File: config.mk
export PLATFORM = ihp-sg13g2
export DESIGN_NAME = exp_pulse_source
export DESIGN_NICKNAME = d
export VERILOG_FILES = /design/src/rtl/exp_pulse_source_pkg.sv /design/src/rtl/exp_pulse_source_lfsr.sv /design/src/rtl/exp_pulse_source.sv
export SDC_FILE = /design/constraint.sdc
export NUM_CORES = 1
export LEC_CHECK = 0
export BUFFER_PORTS_ARGS = -buffer_cell sg13g2_buf_2
export CORE_UTILIZATION = 50
export DETAILED_ROUTE_END_ITERATION = 12
export GPL_ROUTABILITY_DRIVEN = 1
export PLACE_DENSITY = 0.69
export SLEW_MARGIN = 20
export SYNTH_ARGS = -nofsm -noshare
export SYNTH_HDL_FRONTEND = slang
export SYNTH_SLANG_ARGS = --single-unit
File: constraint.sdc
create_clock -name clk -period 6.7 [get_ports clk]
set_input_delay 0.67 -clock clk [delete_from_list [all_inputs] [get_ports clk]]
set_output_delay 0.67 -clock clk [all_outputs]
set_load 0.02 [all_outputs]
File: src/rtl/exp_pulse_source_pkg.sv
// package_settings_v_6: shared constants for the synthetic pulse source.
// Holds the sample width, the FSM state type, the LFSR seed/taps and the
// amplitude-register ceiling used by exp_pulse_source and exp_pulse_lfsr.
package package_settings_v_6;

  localparam int SIZE_FILTER_DATA = 16;

  typedef enum logic [1:0] {
    IDLE  = 2'd0,
    RISE  = 2'd1,
    DECAY = 2'd2
  } pulse_state_t;

  localparam logic [15:0] LFSR_SEED = 16'hACE1;
  // Taps 16,14,13,11 expressed as a mask over bits [15:0]
  localparam logic [15:0] LFSR_TAPS = 16'hB400;

  // Largest amplitude value whose integer part still fits a positive sample
  function automatic logic [63:0] vmax_of(input int frac);
    vmax_of = ((64'd1 << (SIZE_FILTER_DATA - 1)) << frac) - 64'd1;
  endfunction

endpackage

File: src/rtl/exp_pulse_source_lfsr.sv
// exp_pulse_lfsr: 16-bit Fibonacci LFSR dither source for exp_pulse_source.
// Only instantiated when EXP_PULSE_NOISE_EN is defined.
module exp_pulse_lfsr
  import package_settings_v_6::*;
(
  input  logic              clk,
  input  logic              reset,
  input  logic              advance,
  output logic signed [2:0] noise
);

  logic [15:0] lfsr;

  // Shift one step per sample tick, feedback is the XOR of the tapped bits
  always_ff @(posedge clk or posedge reset) begin
    if (reset) begin
      lfsr <= LFSR_SEED;
    end else if (advance) begin
      lfsr <= {lfsr[14:0], ^(lfsr & LFSR_TAPS)};
    end
  end

  assign noise = $signed(lfsr[2:0]);

endmodule

File: src/rtl/exp_pulse_source.sv
// exp_pulse_source: synthetic detector pulse generator feeding the shaping
// filter. Linear rise of 2**RISE_SHIFT samples, then exponential decay with
// factor (1 - 2**-DECAY_SHIFT); triggers during decay pile up on the tail.
// Build macro EXP_PULSE_NOISE_EN adds -4..+3 LSB of LFSR dither per sample.
module exp_pulse_source
  import package_settings_v_6::*;
#(
  parameter int SAMPLE_DIV  = 1,
  parameter int RISE_SHIFT  = 2,
  parameter int DECAY_SHIFT = 5,
  parameter int FRAC        = 8,
  parameter int BASELINE    = 0
) (
  input  logic                               clk,
  input  logic                               reset,
  input  logic                               trig_valid,
  input  logic [SIZE_FILTER_DATA-2:0]        trig_amp,
  output logic                               trig_ready,
  output logic signed [SIZE_FILTER_DATA-1:0] output_data,
  output logic                               sample_tick,
  output logic                               pulse_active,
  output logic [15:0]                        pulse_cnt
);

  localparam int VW = SIZE_FILTER_DATA + FRAC + 1;
  localparam int SW = VW + 16;
  localparam int DW = (SAMPLE_DIV > 1) ? $clog2(SAMPLE_DIV) : 1;
  localparam int RW = RISE_SHIFT + 1;

  localparam logic [VW-1:0] VMAX      = VW'(vmax_of(FRAC));
  localparam logic [VW-1:0] VFLOOR    = VW'(1) << FRAC;
  localparam logic [DW-1:0] DIV_LAST  = DW'(SAMPLE_DIV - 1);
  localparam logic [RW-1:0] RISE_LAST = RW'((1 << RISE_SHIFT) - 1);

  localparam logic signed [SW-1:0] OUT_MAX  =
    signed'(SW'((64'd1 << (SIZE_FILTER_DATA - 1)) - 64'd1));
  localparam logic signed [SW-1:0] OUT_MIN  = ~OUT_MAX;
  localparam logic signed [SW-1:0] BASE_EXT = SW'(BASELINE);

  pulse_state_t state, state_next;

  logic [DW-1:0]    div_cnt;
  logic             tick;
  logic             accept;
  logic [RW-1:0]    rise_cnt, rise_cnt_next;
  logic [VW-1:0]    v, v_calc, v_update, step, step_new;
  logic [VW:0]      v_sum;
  logic signed [SW-1:0] out_sum, noise_ext;

  function automatic logic signed [SIZE_FILTER_DATA-1:0] sat_signed(
    input logic signed [SW-1:0] x
  );
    logic signed [SIZE_FILTER_DATA-1:0] r;
    if (x > OUT_MAX) begin
      r = OUT_MAX[SIZE_FILTER_DATA-1:0];
    end else if (x < OUT_MIN) begin
      r = OUT_MIN[SIZE_FILTER_DATA-1:0];
    end else begin
      r = x[SIZE_FILTER_DATA-1:0];
    end
    return r;
  endfunction

  assign tick         = (div_cnt == DIV_LAST);
  assign sample_tick  = tick && !reset;
  assign trig_ready   = (state != RISE);
  assign pulse_active = (state != IDLE);
  assign accept       = trig_valid && trig_ready;
  assign step_new     = (VW'(trig_amp) << FRAC) >> RISE_SHIFT;

`ifdef EXP_PULSE_NOISE_EN
  logic signed [2:0] noise;

  exp_pulse_lfsr u_lfsr (
    .clk     (clk),
    .reset   (reset),
    .advance (tick),
    .noise   (noise)
  );

  assign noise_ext = SW'(noise);
`else
  assign noise_ext = '0;
`endif

  // Amplitude arithmetic for the next sample: decay, optional rise step, clamp
  always_comb begin
    v_sum   = {1'b0, v} - {1'b0, (v >> DECAY_SHIFT)}
              + ((state == RISE) ? {1'b0, step} : '0);
    v_calc  = (v_sum > {1'b0, VMAX}) ? VMAX : v_sum[VW-1:0];
    out_sum = BASE_EXT + signed'({{(SW - VW){1'b0}}, (v_calc >> FRAC)}) + noise_ext;
    v_update = v_calc;
    if (state == IDLE) begin
      v_update = '0;
    end else if ((state == DECAY) && (v_calc < VFLOOR)) begin
      v_update = '0;
    end
  end

  // Next-state logic; a trigger wins over the tick-driven transitions
  always_comb begin
    state_next    = state;
    rise_cnt_next = rise_cnt;
    if (accept) begin
      state_next    = RISE;
      rise_cnt_next = '0;
    end else if (tick) begin
      case (state)
        RISE: begin
          if (rise_cnt == RISE_LAST) begin
            state_next    = DECAY;
            rise_cnt_next = '0;
          end else begin
            rise_cnt_next = rise_cnt + RW'(1);
          end
        end
        DECAY: begin
          if (v_calc < VFLOOR) begin
            state_next = IDLE;
          end
        end
        default: begin
        end
      endcase
    end
  end

  // State register and rise counter
  always_ff @(posedge clk or posedge reset) begin
    if (reset) begin
      state    <= IDLE;
      rise_cnt <= '0;
    end else begin
      state    <= state_next;
      rise_cnt <= rise_cnt_next;
    end
  end

  // Sample-rate divider, wraps on the tick clock
  always_ff @(posedge clk or posedge reset) begin
    if (reset) begin
      div_cnt <= '0;
    end else if (tick) begin
      div_cnt <= '0;
    end else begin
      div_cnt <= div_cnt + DW'(1);
    end
  end

  // Capture the rise step and count triggers on every accept
  always_ff @(posedge clk or posedge reset) begin
    if (reset) begin
      step      <= '0;
      pulse_cnt <= '0;
    end else if (accept) begin
      step      <= step_new;
      pulse_cnt <= pulse_cnt + 16'd1;
    end
  end

  // Amplitude register and output sample update together on each tick
  always_ff @(posedge clk or posedge reset) begin
    if (reset) begin
      v           <= '0;
      output_data <= sat_signed(BASE_EXT);
    end else if (tick) begin
      v           <= v_update;
      output_data <= sat_signed(out_sum);
    end
  end

endmodule

==> summary.txt, run 1 <==
post-synthesis net count = 681
crit path DAT = 3.23 ns
Metal2 Use GR = 20.3%
n_taps = 0
Avg Inst Size Synth = 14.4 um^2
Max Root-Sink Buffers = 2
fillers = 1078
Tmin final = 3.02 ns
GRT Util Overall = 8.51%
cell mode on critical path = buf_1
Slew Viols, Final = 0
status = finished with violations
Final #Nets = 746
CP Capture Type = register
mapped cell area = 0.00956 mm^2
total core area = 0.0187 mm^2
most common cell after layout, fill and taps aside = dfrbpq_1
Detail Route Antenna Nets = 0
Rows = 36
largest net degree at the start of global routing = 17
Vert. Die Dim = 173 um
# setup viols final = 0
port buffer count = 51
final hold viol count = 0
final wirelength = 18400 um
Synth-to-Final Area Change = 8.28%
register area share after synthesis = 37.9%
FF+latch count, synth = 74
initial antenna violation count = 0
failing checks = fanout limit
Clock Pin Slew Worst Setup and Hold Paths = 0.04 ns
CTS Root Buffer Type = buf_4
Die X = 173 um
pins over their fanout limit = 1
Max-slew headroom = 83.2%
Top FF cell, synth = dfrbpq_1
Slowest cell on crit path = nand4_1
Starting Density = 51.0%
Clock Sinks = 74
vias in the first global route = 4755
RSZ-0062 raised after global routing = false
gpl congestion = 0.486
Metal4 Resource Use GR = 0.225%
CTS buffer count = 17
htree depth = 4
vias per cell = 6.46
Crit Path Class = reg2reg
most frequent cells in the layout = 74 x dfrbpq_1, 70 x o21ai_1, 57 x nand2_1, 52 x nor2_1, 51 x buf_2
Initial DRT Pass Iterations = 4
post-DP HPWL = 14900 um
fmax = 331 MHz
Post-Route Setup TNS = 0 ns
Vias = 4726
DRT iter0 DRCs = 256
max_cap viols = 0
Hold WC Path Type = reg2reg
Unique masters post-synth = 32
share of cells above drive strength 1 = 9.56%
crit path max fanout = 8
CP peak stage delay = 0.25 ns
Ports = 53
first-pass GRT wire length = 29800 um
die area = 0.0300 mm^2
PostCTS Resize Cnt = 0
post-CTS setup buffers = 0
wire length per cell = 25.1 um
CTS tree = built
Worst Max-Slew Pin Slew = 0.422 ns
GR peak layer = Metal2
Skew-Pair Late Insertion Delay = 0.34 ns
clk_skew = 0.0167 ns
DRC Markers = 0
Worst Setup Start Kind = register
period utilization = 45.0%
Metal3 GRT Util = 14.2%
CTS Hold Buffers Added = 0
worst path required time = 6.91 ns
crit-path cells = buf_1, nor2b_1, buf_1, inv_1, nand2_1, nand4_1, o21ai_1, a221oi_1, o21ai_1, a21oi_1, or3_1, a221oi_1, nand4_1, nor4_2, buf_1, nor2b_1
total gr overflow = 0
Post-Synthesis Cells = 663
Syn. warnings = 1
n_diodes = 0
## final cells by class
type                    count  area, um^2  area share, %
repair buffers             92         760           7.35
multi-input cells         519        5410           52.2
flip-flops and latches     74        3630           35.0
clock inverters             6        32.7          0.316
inverters                  23         125           1.21
tie cells                   1        7.26         0.0701
clock buffers              17         392           3.79
## sequential cells by signal, summed over array words and instances, names as in the netlist
register and count:
rise_cnt 3, step 15, output_data 15, pulse_cnt 16, v 23, state 2
## cells by family (layout without fill, tap and decap cells)
family                 Yosys count  after routing  synth area share [%]
multiplexers                    18             18                  3.63
AND/OR/NAND/NOR                270            270                  25.1
other                            1              1                0.0759
XOR/XNOR                        77             77                  11.7
flip-flops                      74             74                  37.9
buffers and inverters           69            138                  5.43
AO/OA/AOI/OAI                  154            154                  16.1
## through the flow
step	hold slack [ns]	cell area, um^2	instances	setup WS [ns]	utilization (%)
after floorplan	0.257	9560	663	4.25	-
after global placement	0.270	9920	709	3.89	52.9
after detailed placement	0.278	9920	709	3.76	52.9
after CTS	0.288	10300	732	3.75	55.2
after global routing	0.302	10300	732	3.40	55.2
final	0.289	10300	732	3.68	55.2
## synthesized netlist by cell type (2+ instances only)
library cell | instances | area (um^2)
dfrbpq_1 | 74 | 3630
o21ai_1 | 70 | 635
nand2_1 | 57 | 414
nor2_1 | 52 | 377
xnor2_1 | 50 | 726
a21oi_1 | 46 | 417
buf_1 | 35 | 254
nand2b_1 | 34 | 308
nor2b_1 | 29 | 263
xor2_1 | 27 | 392
inv_1 | 23 | 125
nand3b_1 | 19 | 241
nor3_1 | 19 | 172
mux2_1 | 17 | 308
and2_1 | 16 | 145
a221oi_1 | 14 | 203
a22oi_1 | 12 | 130
a21o_1 | 11 | 140
nand3_1 | 11 | 99.8
or2_1 | 10 | 90.7
nand4_1 | 8 | 87.1
buf_2 | 7 | 63.5
and3_1 | 6 | 76.2
or3_1 | 4 | 50.8
and4_1 | 3 | 43.5
buf_4 | 2 | 29.0
buf_8 | 2 | 47.2
## final timing paths
check	slack, ns	endpoint	cells after the start	startpoint
hold reg to reg	0.29	pulse_cnt[5]	1	pulse_cnt[5]
min in group asynchronous	0.64	step[18]	2	reset
setup reg to reg	3.68	v[3]	16	state[1]
hold / removal	0.29	pulse_cnt[5]	1	pulse_cnt[5]
setup / recovery	3.68	v[3]	16	state[1]
max in group asynchronous	5.27	v[3]	5	reset
## routing by layer
layer | vias up | share of wire, % | wire (um)
Metal1 | 2446 | - | -
Metal4 | 0 | 3.7 | 683
Metal5 | - | 0 | 0
Metal3 | 111 | 48 | 8760
Metal2 | 2169 | 49 | 8950
## critical path, delay by kind of cell, from the launching register on
family                 cells  cell delay, ns
DFF                        1            0.21
and+or+nand+nor            7            1.12
AOI/OAI and AO/OA          5            0.81
buffers and inverters      4            0.74
Power of run 1 is not shown: default switching activity piles up to over one toggle a cycle in this logic, so the estimate is an artifact.
==> run 2, diff against run 1 <==
ABC_AREA = 1   (was default)
PLACE_DENSITY = 0.71   (was 0.69)
clock period = 3 ns   (was 6.7 ns; I/O delays follow)
==> summary.txt, run 2 <==
status = finished with violations
failing checks = fanout limit
DRC Markers = 0
hold-critical path depth = 3
CTS tree = built
register area share after synthesis = 47.5%
Avg Inst Size Synth = 14.6 um^2
mapped cell area = 0.00764 mm^2
pins over their fanout limit = 1
Metal4 wire len = 229 um
Top reg by flops = v
Final Instance Area = 0.00864 mm^2
Clock Sinks = 74
top post-synthesis cells by count = 102 x nand2_1, 74 x dfrbpq_1, 64 x inv_1, 51 x nor2_1, 47 x xnor2_1
Area after DPL = 0.00818 mm^2
# setup viols final = 0
port buffer count = 51
CTS Hold Buffers Added = 0
Worst Max-Slew Pin Slew = 0.379 ns
Synth area leaders = dfrbpq_1 47%, nand2_1 9.7%, xnor2_1 8.9%
CP Capture Type = register
period utilization = 90.0%
cell mode on critical path = nand2_2
Crit Path Class = reg2reg
GRT Util Overall = 7.14%
worst path required time = 3.20 ns
vias per cell = 5.51
htree depth = 4
most frequent cells in the layout = 102 x nand2_1, 74 x dfrbpq_1, 70 x inv_1, 51 x nor2_1, 51 x buf_2
RR Endpoint = v[6]
Synth-to-Final Area Change = 13.2%
register area = 0.00363 mm^2
Worst Path Buf+Inv = 2
Vias = 3384
Top FF cell, synth = dfrbpq_1
Ports = 53
Yosys top cell by area = dfrbpq_1
Clock Pin Slew Worst Setup and Hold Paths = 0.03 ns
RR Startpoint = v[6]
Largest register FFs = 23
final core utilization = 58.2%
Post-Route Setup TNS = 0 ns
n_taps = 0
die area = 0.0251 mm^2
area share of the largest cell type after synthesis = 47.5%
CP top delay family = simple AND/OR/NAND/NOR gates
Syn. warnings = 1
Hold WC Path Type = in2reg
biggest regs = v: 23 flops, pulse_cnt: 16 flops
fmax = 371 MHz
Post-Synthesis Cells = 522
crit path max fanout = 8
most common cell after layout, fill and taps aside = nand2_1
most common cell in the netlist = nand2_1
FF-to-FF path depth = 31
Initial DRT Pass Iterations = 4
clk_skew = 0.00431 ns
Skew-Pair Late Insertion Delay = 0.33 ns
share of cells above drive strength 1 = 14.7%
n_diodes = 0
post-synthesis net count = 540
wl on Metal2 = 6530 um
Max-slew headroom = 84.9%
Multi-input gate area = 0.00353 mm^2
final wirelength = 12400 um
CP peak stage delay = 0.22 ns
Starting Density = 51.4%
Vert. Die Dim = 159 um
crit path DAT = 2.90 ns
vias in the first global route = 3538
Tmin final = 2.70 ns
wire length per cell = 20.2 um
CTS Root Buffer Type = buf_4
Max Root-Sink Buffers = 2
Unique masters post-synth = 30
Worst Setup Start Kind = register
Worst Min Path Start = trig_amp[7]
Final #Nets = 628
post-DP HPWL = 10100 um
worst hold path endpoint = step[13]
total gr overflow = 0
final hold viol count = 0
first-pass GRT wire length = 21000 um
largest net degree at the start of global routing = 17
Detail Route Antenna Nets = 0
Rows = 32
CTS buffer count = 17
Slew Viols, Final = 0
fillers = 818
gpl congestion = 0.523
Slowest cell on crit path = dfrbpq_1
Place WS = 0.288 ns
setup slack, reg-to-reg = 0.30 ns
DRT iter0 DRCs = 136
max_cap viols = 0
initial antenna violation count = 0
FF+latch count, synth = 74
WL Metal3 = 5640 um
setup slack after layout = 0.301 ns
Die X = 159 um
total core area = 0.0149 mm^2
-- run 2: cell count changes after synthesis, moves of 11 or more --
| cell | before | now |
|---|---|---|
| a22oi_1 | 12 | 1 |
| a21o_1 | 11 | 0 |
| nor3_1 | 19 | 3 |
| nand2_2 | 0 | 15 |
| nand3b_1 | 19 | 1 |
| inv_1 | 23 | 64 |
| nand2_1 | 57 | 102 |
| and2_1 | 16 | 3 |
| nand2b_1 | 34 | 18 |
| buf_1 | 35 | 7 |
| a221oi_1 | 14 | 0 |
| nor2b_1 | 29 | 15 |
| o21ai_1 | 70 | 30 |
| mux2_1 | 17 | 3 |
-- run 2: worst max-delay path by stage --
stage / from / to / slack, ns / cells past startpoint
floorplan: v[6] / state[1] / 0.76 / 30
global placement: state[0] / v[3] / 0.40 / 24
detailed placement: state[1] / v[6] / 0.29 / 25
CTS: v[6] / v[6] / 0.26 / 26
global route: v[6] / v[6] / -0.02 / 31
finish: v[6] / v[6] / 0.30 / 31
-- run 2: repair_timing --
item                                    in CTS  in global routing
gates resized for setup                      0                  0
endpoints found under the setup margin       0                 10
setup buffers                                0                  2
-- run 2: final cells by class --
cell class / count / area share (%)
clock buffer: 17 / 4.53
clock inverter: 6 / 0.378
inverter: 65 / 4.11
multi-input combinational: 370 / 40.8
sequential: 74 / 41.9
tie: 1 / 0.0840
timing repair buffer: 81 / 8.14
-- run 2: worst min-delay path: cells and delay by family --
family                 cells  cell delay (ns)
buffers and inverters      1             0.06
AND/OR/NAND/NOR            1             0.04
AO/OA/AOI/OAI              1             0.04
-- run 2: logic make-up (layout without fill, tap and decap cells) --
group / Yosys count / in the layout / share of synthesized area [%]
and+or+nand+nor: 231 / 231 / 24.5
buffers and inverters: 77 / 169 / 6.25
DFF: 74 / 74 / 47.5
AOI/OAI and AO/OA: 70 / 70 / 8.41
xor gates and xnor gates: 66 / 66 / 12.5
muxes: 3 / 3 / 0.713
other: 1 / 1 / 0.0950
-- run 2: metal layers --
| layer | share of wire, % | track usage [%] |
|---|---|---|
| Metal5 | 0 | 0 |
| Metal4 | 1.8 | 0 |
| Metal3 | 45 | 11.7 |
| Metal2 | 53 | 17.6 |
-- run 2: through the flow --
| stage | hold WS (ns) | std cells |
|---|---|---|
| 2_1_floorplan | 0.254 | 522 |
| 3_3_place_gp | 0.267 | 589 |
| 3_5_place_dp | 0.270 | 589 |
| 4_1_cts | 0.116 | 612 |
| 5_1_grt | 0.0931 | 614 |
| 6_report | 0.130 | 614 |
Power of run 2 is left out for the same reason.
==> run 3, diff against run 2 <==
--- a/config.mk
+++ b/config.mk
@@ -8,8 +8,11 @@
 export ABC_AREA = 1
 export BUFFER_PORTS_ARGS = -buffer_cell sg13g2_buf_2
-export CORE_UTILIZATION = 50
+export CELL_PAD_IN_SITES_DETAIL_PLACEMENT = 1
+export CELL_PAD_IN_SITES_GLOBAL_PLACEMENT = 1
+export CORE_ASPECT_RATIO = 2
+export CORE_UTILIZATION = 46
 export DETAILED_ROUTE_END_ITERATION = 12
 export GPL_ROUTABILITY_DRIVEN = 1
-export PLACE_DENSITY = 0.71
+export PLACE_DENSITY = 0.81
 export SLEW_MARGIN = 20
 export SYNTH_ARGS = -nofsm -noshare
==> constraint.sdc (replaced) <==
create_clock -name clk -period 3 [get_ports clk]
set_input_delay 0.6 -clock clk [delete_from_list [all_inputs] [get_ports clk]]
set_output_delay 0.6 -clock clk [all_outputs]
set_load 0.02 [all_outputs]
==> summary.txt, run 3 (synthesis results as in run 2) <==
status = finished with violations
failing checks = fanout limit
RR Startpoint = v[11]
hold-critical path depth = 1
Largest register FFs = 23
initial antenna violation count = 0
CTS buffer count = 17
largest net degree at the start of global routing = 17
Die X = 126 um
Rows = 47
CP top delay family = simple AND/OR/NAND/NOR gates
crit-path cells = xnor2_1, xnor2_1, o21ai_1, nor2b_1, nand2_2, nand2_2, nand3_1, nand2_2, nand3_1, nand2_1, nand3_1, nand2_2, nand2_1, xnor2_1, nand2_1, nor2b_1, nand2_1, nor2b_1, nand2_1, nor3_2, nand3_1, buf_4, a21oi_2, a21oi_1
port buffer count = 51
n_diodes = 0
Synth-to-Final Area Change = 17.5%
Vias = 3414
worst hold path endpoint = pulse_cnt[15]
Worst Path Buf+Inv = 1
die area = 0.0274 mm^2
Post-Route Setup TNS = 0 ns
fillers = 1142
Max-slew headroom = 91.1%
htree depth = 4
Vert. Die Dim = 217 um
Slew Viols, Final = 0
final cell count without fillers = 611
DP Cell Count = 587
crit path from = v[11]
CP peak stage delay = 0.24 ns
total core area = 0.0161 mm^2
share of cells above drive strength 1 = 14.9%
Crit Path Class = reg2reg
worst path required time = 3.16 ns
cell mode on critical path = nand2_1
Skew-Pair Late Insertion Delay = 0.30 ns
pins over their fanout limit = 1
most frequent cells in the layout = 102 x nand2_1, 74 x dfrbpq_1, 70 x inv_1, 51 x buf_2, 50 x nor2_1
RSZ-0062 raised after global routing = false
vias per cell = 5.59
CTS Hold Buffers Added = 0
final wirelength = 15200 um
Detail Route Antenna Nets = 0
wire length per cell = 24.9 um
n_taps = 0
clk_skew = 0.00355 ns
Initial DRT Pass Iterations = 4
crit path max fanout = 8
most common cell after layout, fill and taps aside = nand2_1
Worst Setup Start Kind = register
max_cap viols = 0
RR Endpoint = v[6]
CP Capture Type = register
fmax = 364 MHz
post-DP HPWL = 12700 um
gpl congestion = 0.496
FF-to-FF path depth = 24
Ports = 53
final core utilization = 55.7%
Hold WC Path Type = reg2reg
DRC Markers = 0
Final #Nets = 625
CTS Root Buffer Type = buf_8
total gr overflow = 0
DRT iter0 DRCs = 175
GRT Util Overall = 8.12%
setup slack, reg-to-reg = 0.26 ns
Worst Max-Slew Pin Slew = 0.224 ns
crit path DAT = 2.90 ns
worst hold slack = 0.284 ns
period utilization = 91.5%
first-pass GRT wire length = 24000 um
Clock Pin Slew Worst Setup and Hold Paths = 0.03 ns
biggest regs = v: 23 flops, pulse_cnt: 16 flops
# setup viols final = 0
Starting Density = 47.4%
Top reg by flops = v
Slowest cell on crit path = dfrbpq_1
Multi-input gate area = 0.00354 mm^2
Worst Min Path Start = pulse_cnt[15]
Clock Sinks = 74
final hold viol count = 0
register area = 0.00363 mm^2
CTS tree = built
vias in the first global route = 3468
Max Root-Sink Buffers = 2
Tmin final = 2.74 ns
[run 3: cell types whose count changed in the layout (fill, tap and decap cells not counted)]
cell / delta
buf_16: +16
buf_8: -16
buf_1: -2
buf_4: -1
nor2_1: -1
nor2_2: +1
nor3_1: -1
nor3_2: +1
[run 3: timing repair]
action,in CTS,in global routing
resized for setup,0,2
setup buffers,0,1
setup endpoints to repair,0,10
[run 3: how the worst max path moves through the flow]
stage / depth (start not counted) / slack [ns] / endpoint
floorplan: 1 / 0.69 / sample_tick
global placement: 27 / 0.36 / v[7]
detailed placement: 25 / 0.19 / v[6]
CTS: 25 / 0.18 / v[7]
global route: 22 / 0.01 / v[6]
finish: 24 / 0.26 / v[6]
[run 3: final cells by class]
type	instances	share of cell area [%]
Clock inverter	6	0.364
Clock buffer	17	8.35
Inverter	65	3.96
Timing Repair Buffer	78	7.42
Sequential cell	74	40.4
Tie cell	1	0.0809
Multi-Input combinational cell	370	39.4
[run 3: metrics by stage]
stage | setup WS [ns] | area [um^2]
4_1_cts | 0.183 | 8950
6_report | 0.256 | 8970
5_1_grt | 0.0123 | 8970
2_1_floorplan | 0.693 | 7640
3_5_place_dp | 0.191 | 8170
3_3_place_gp | 0.357 | 8170
[run 3: routing by layer]
metal	wire (um)	vias to the layer above	GRT usage (%)
Metal5	0	-	0
Metal2	10000	1497	25.8
Metal3	4370	69	8.28
Metal1	-	1848	-
Metal4	814	0	0.403
Power of run 3 is left out for the same reason.
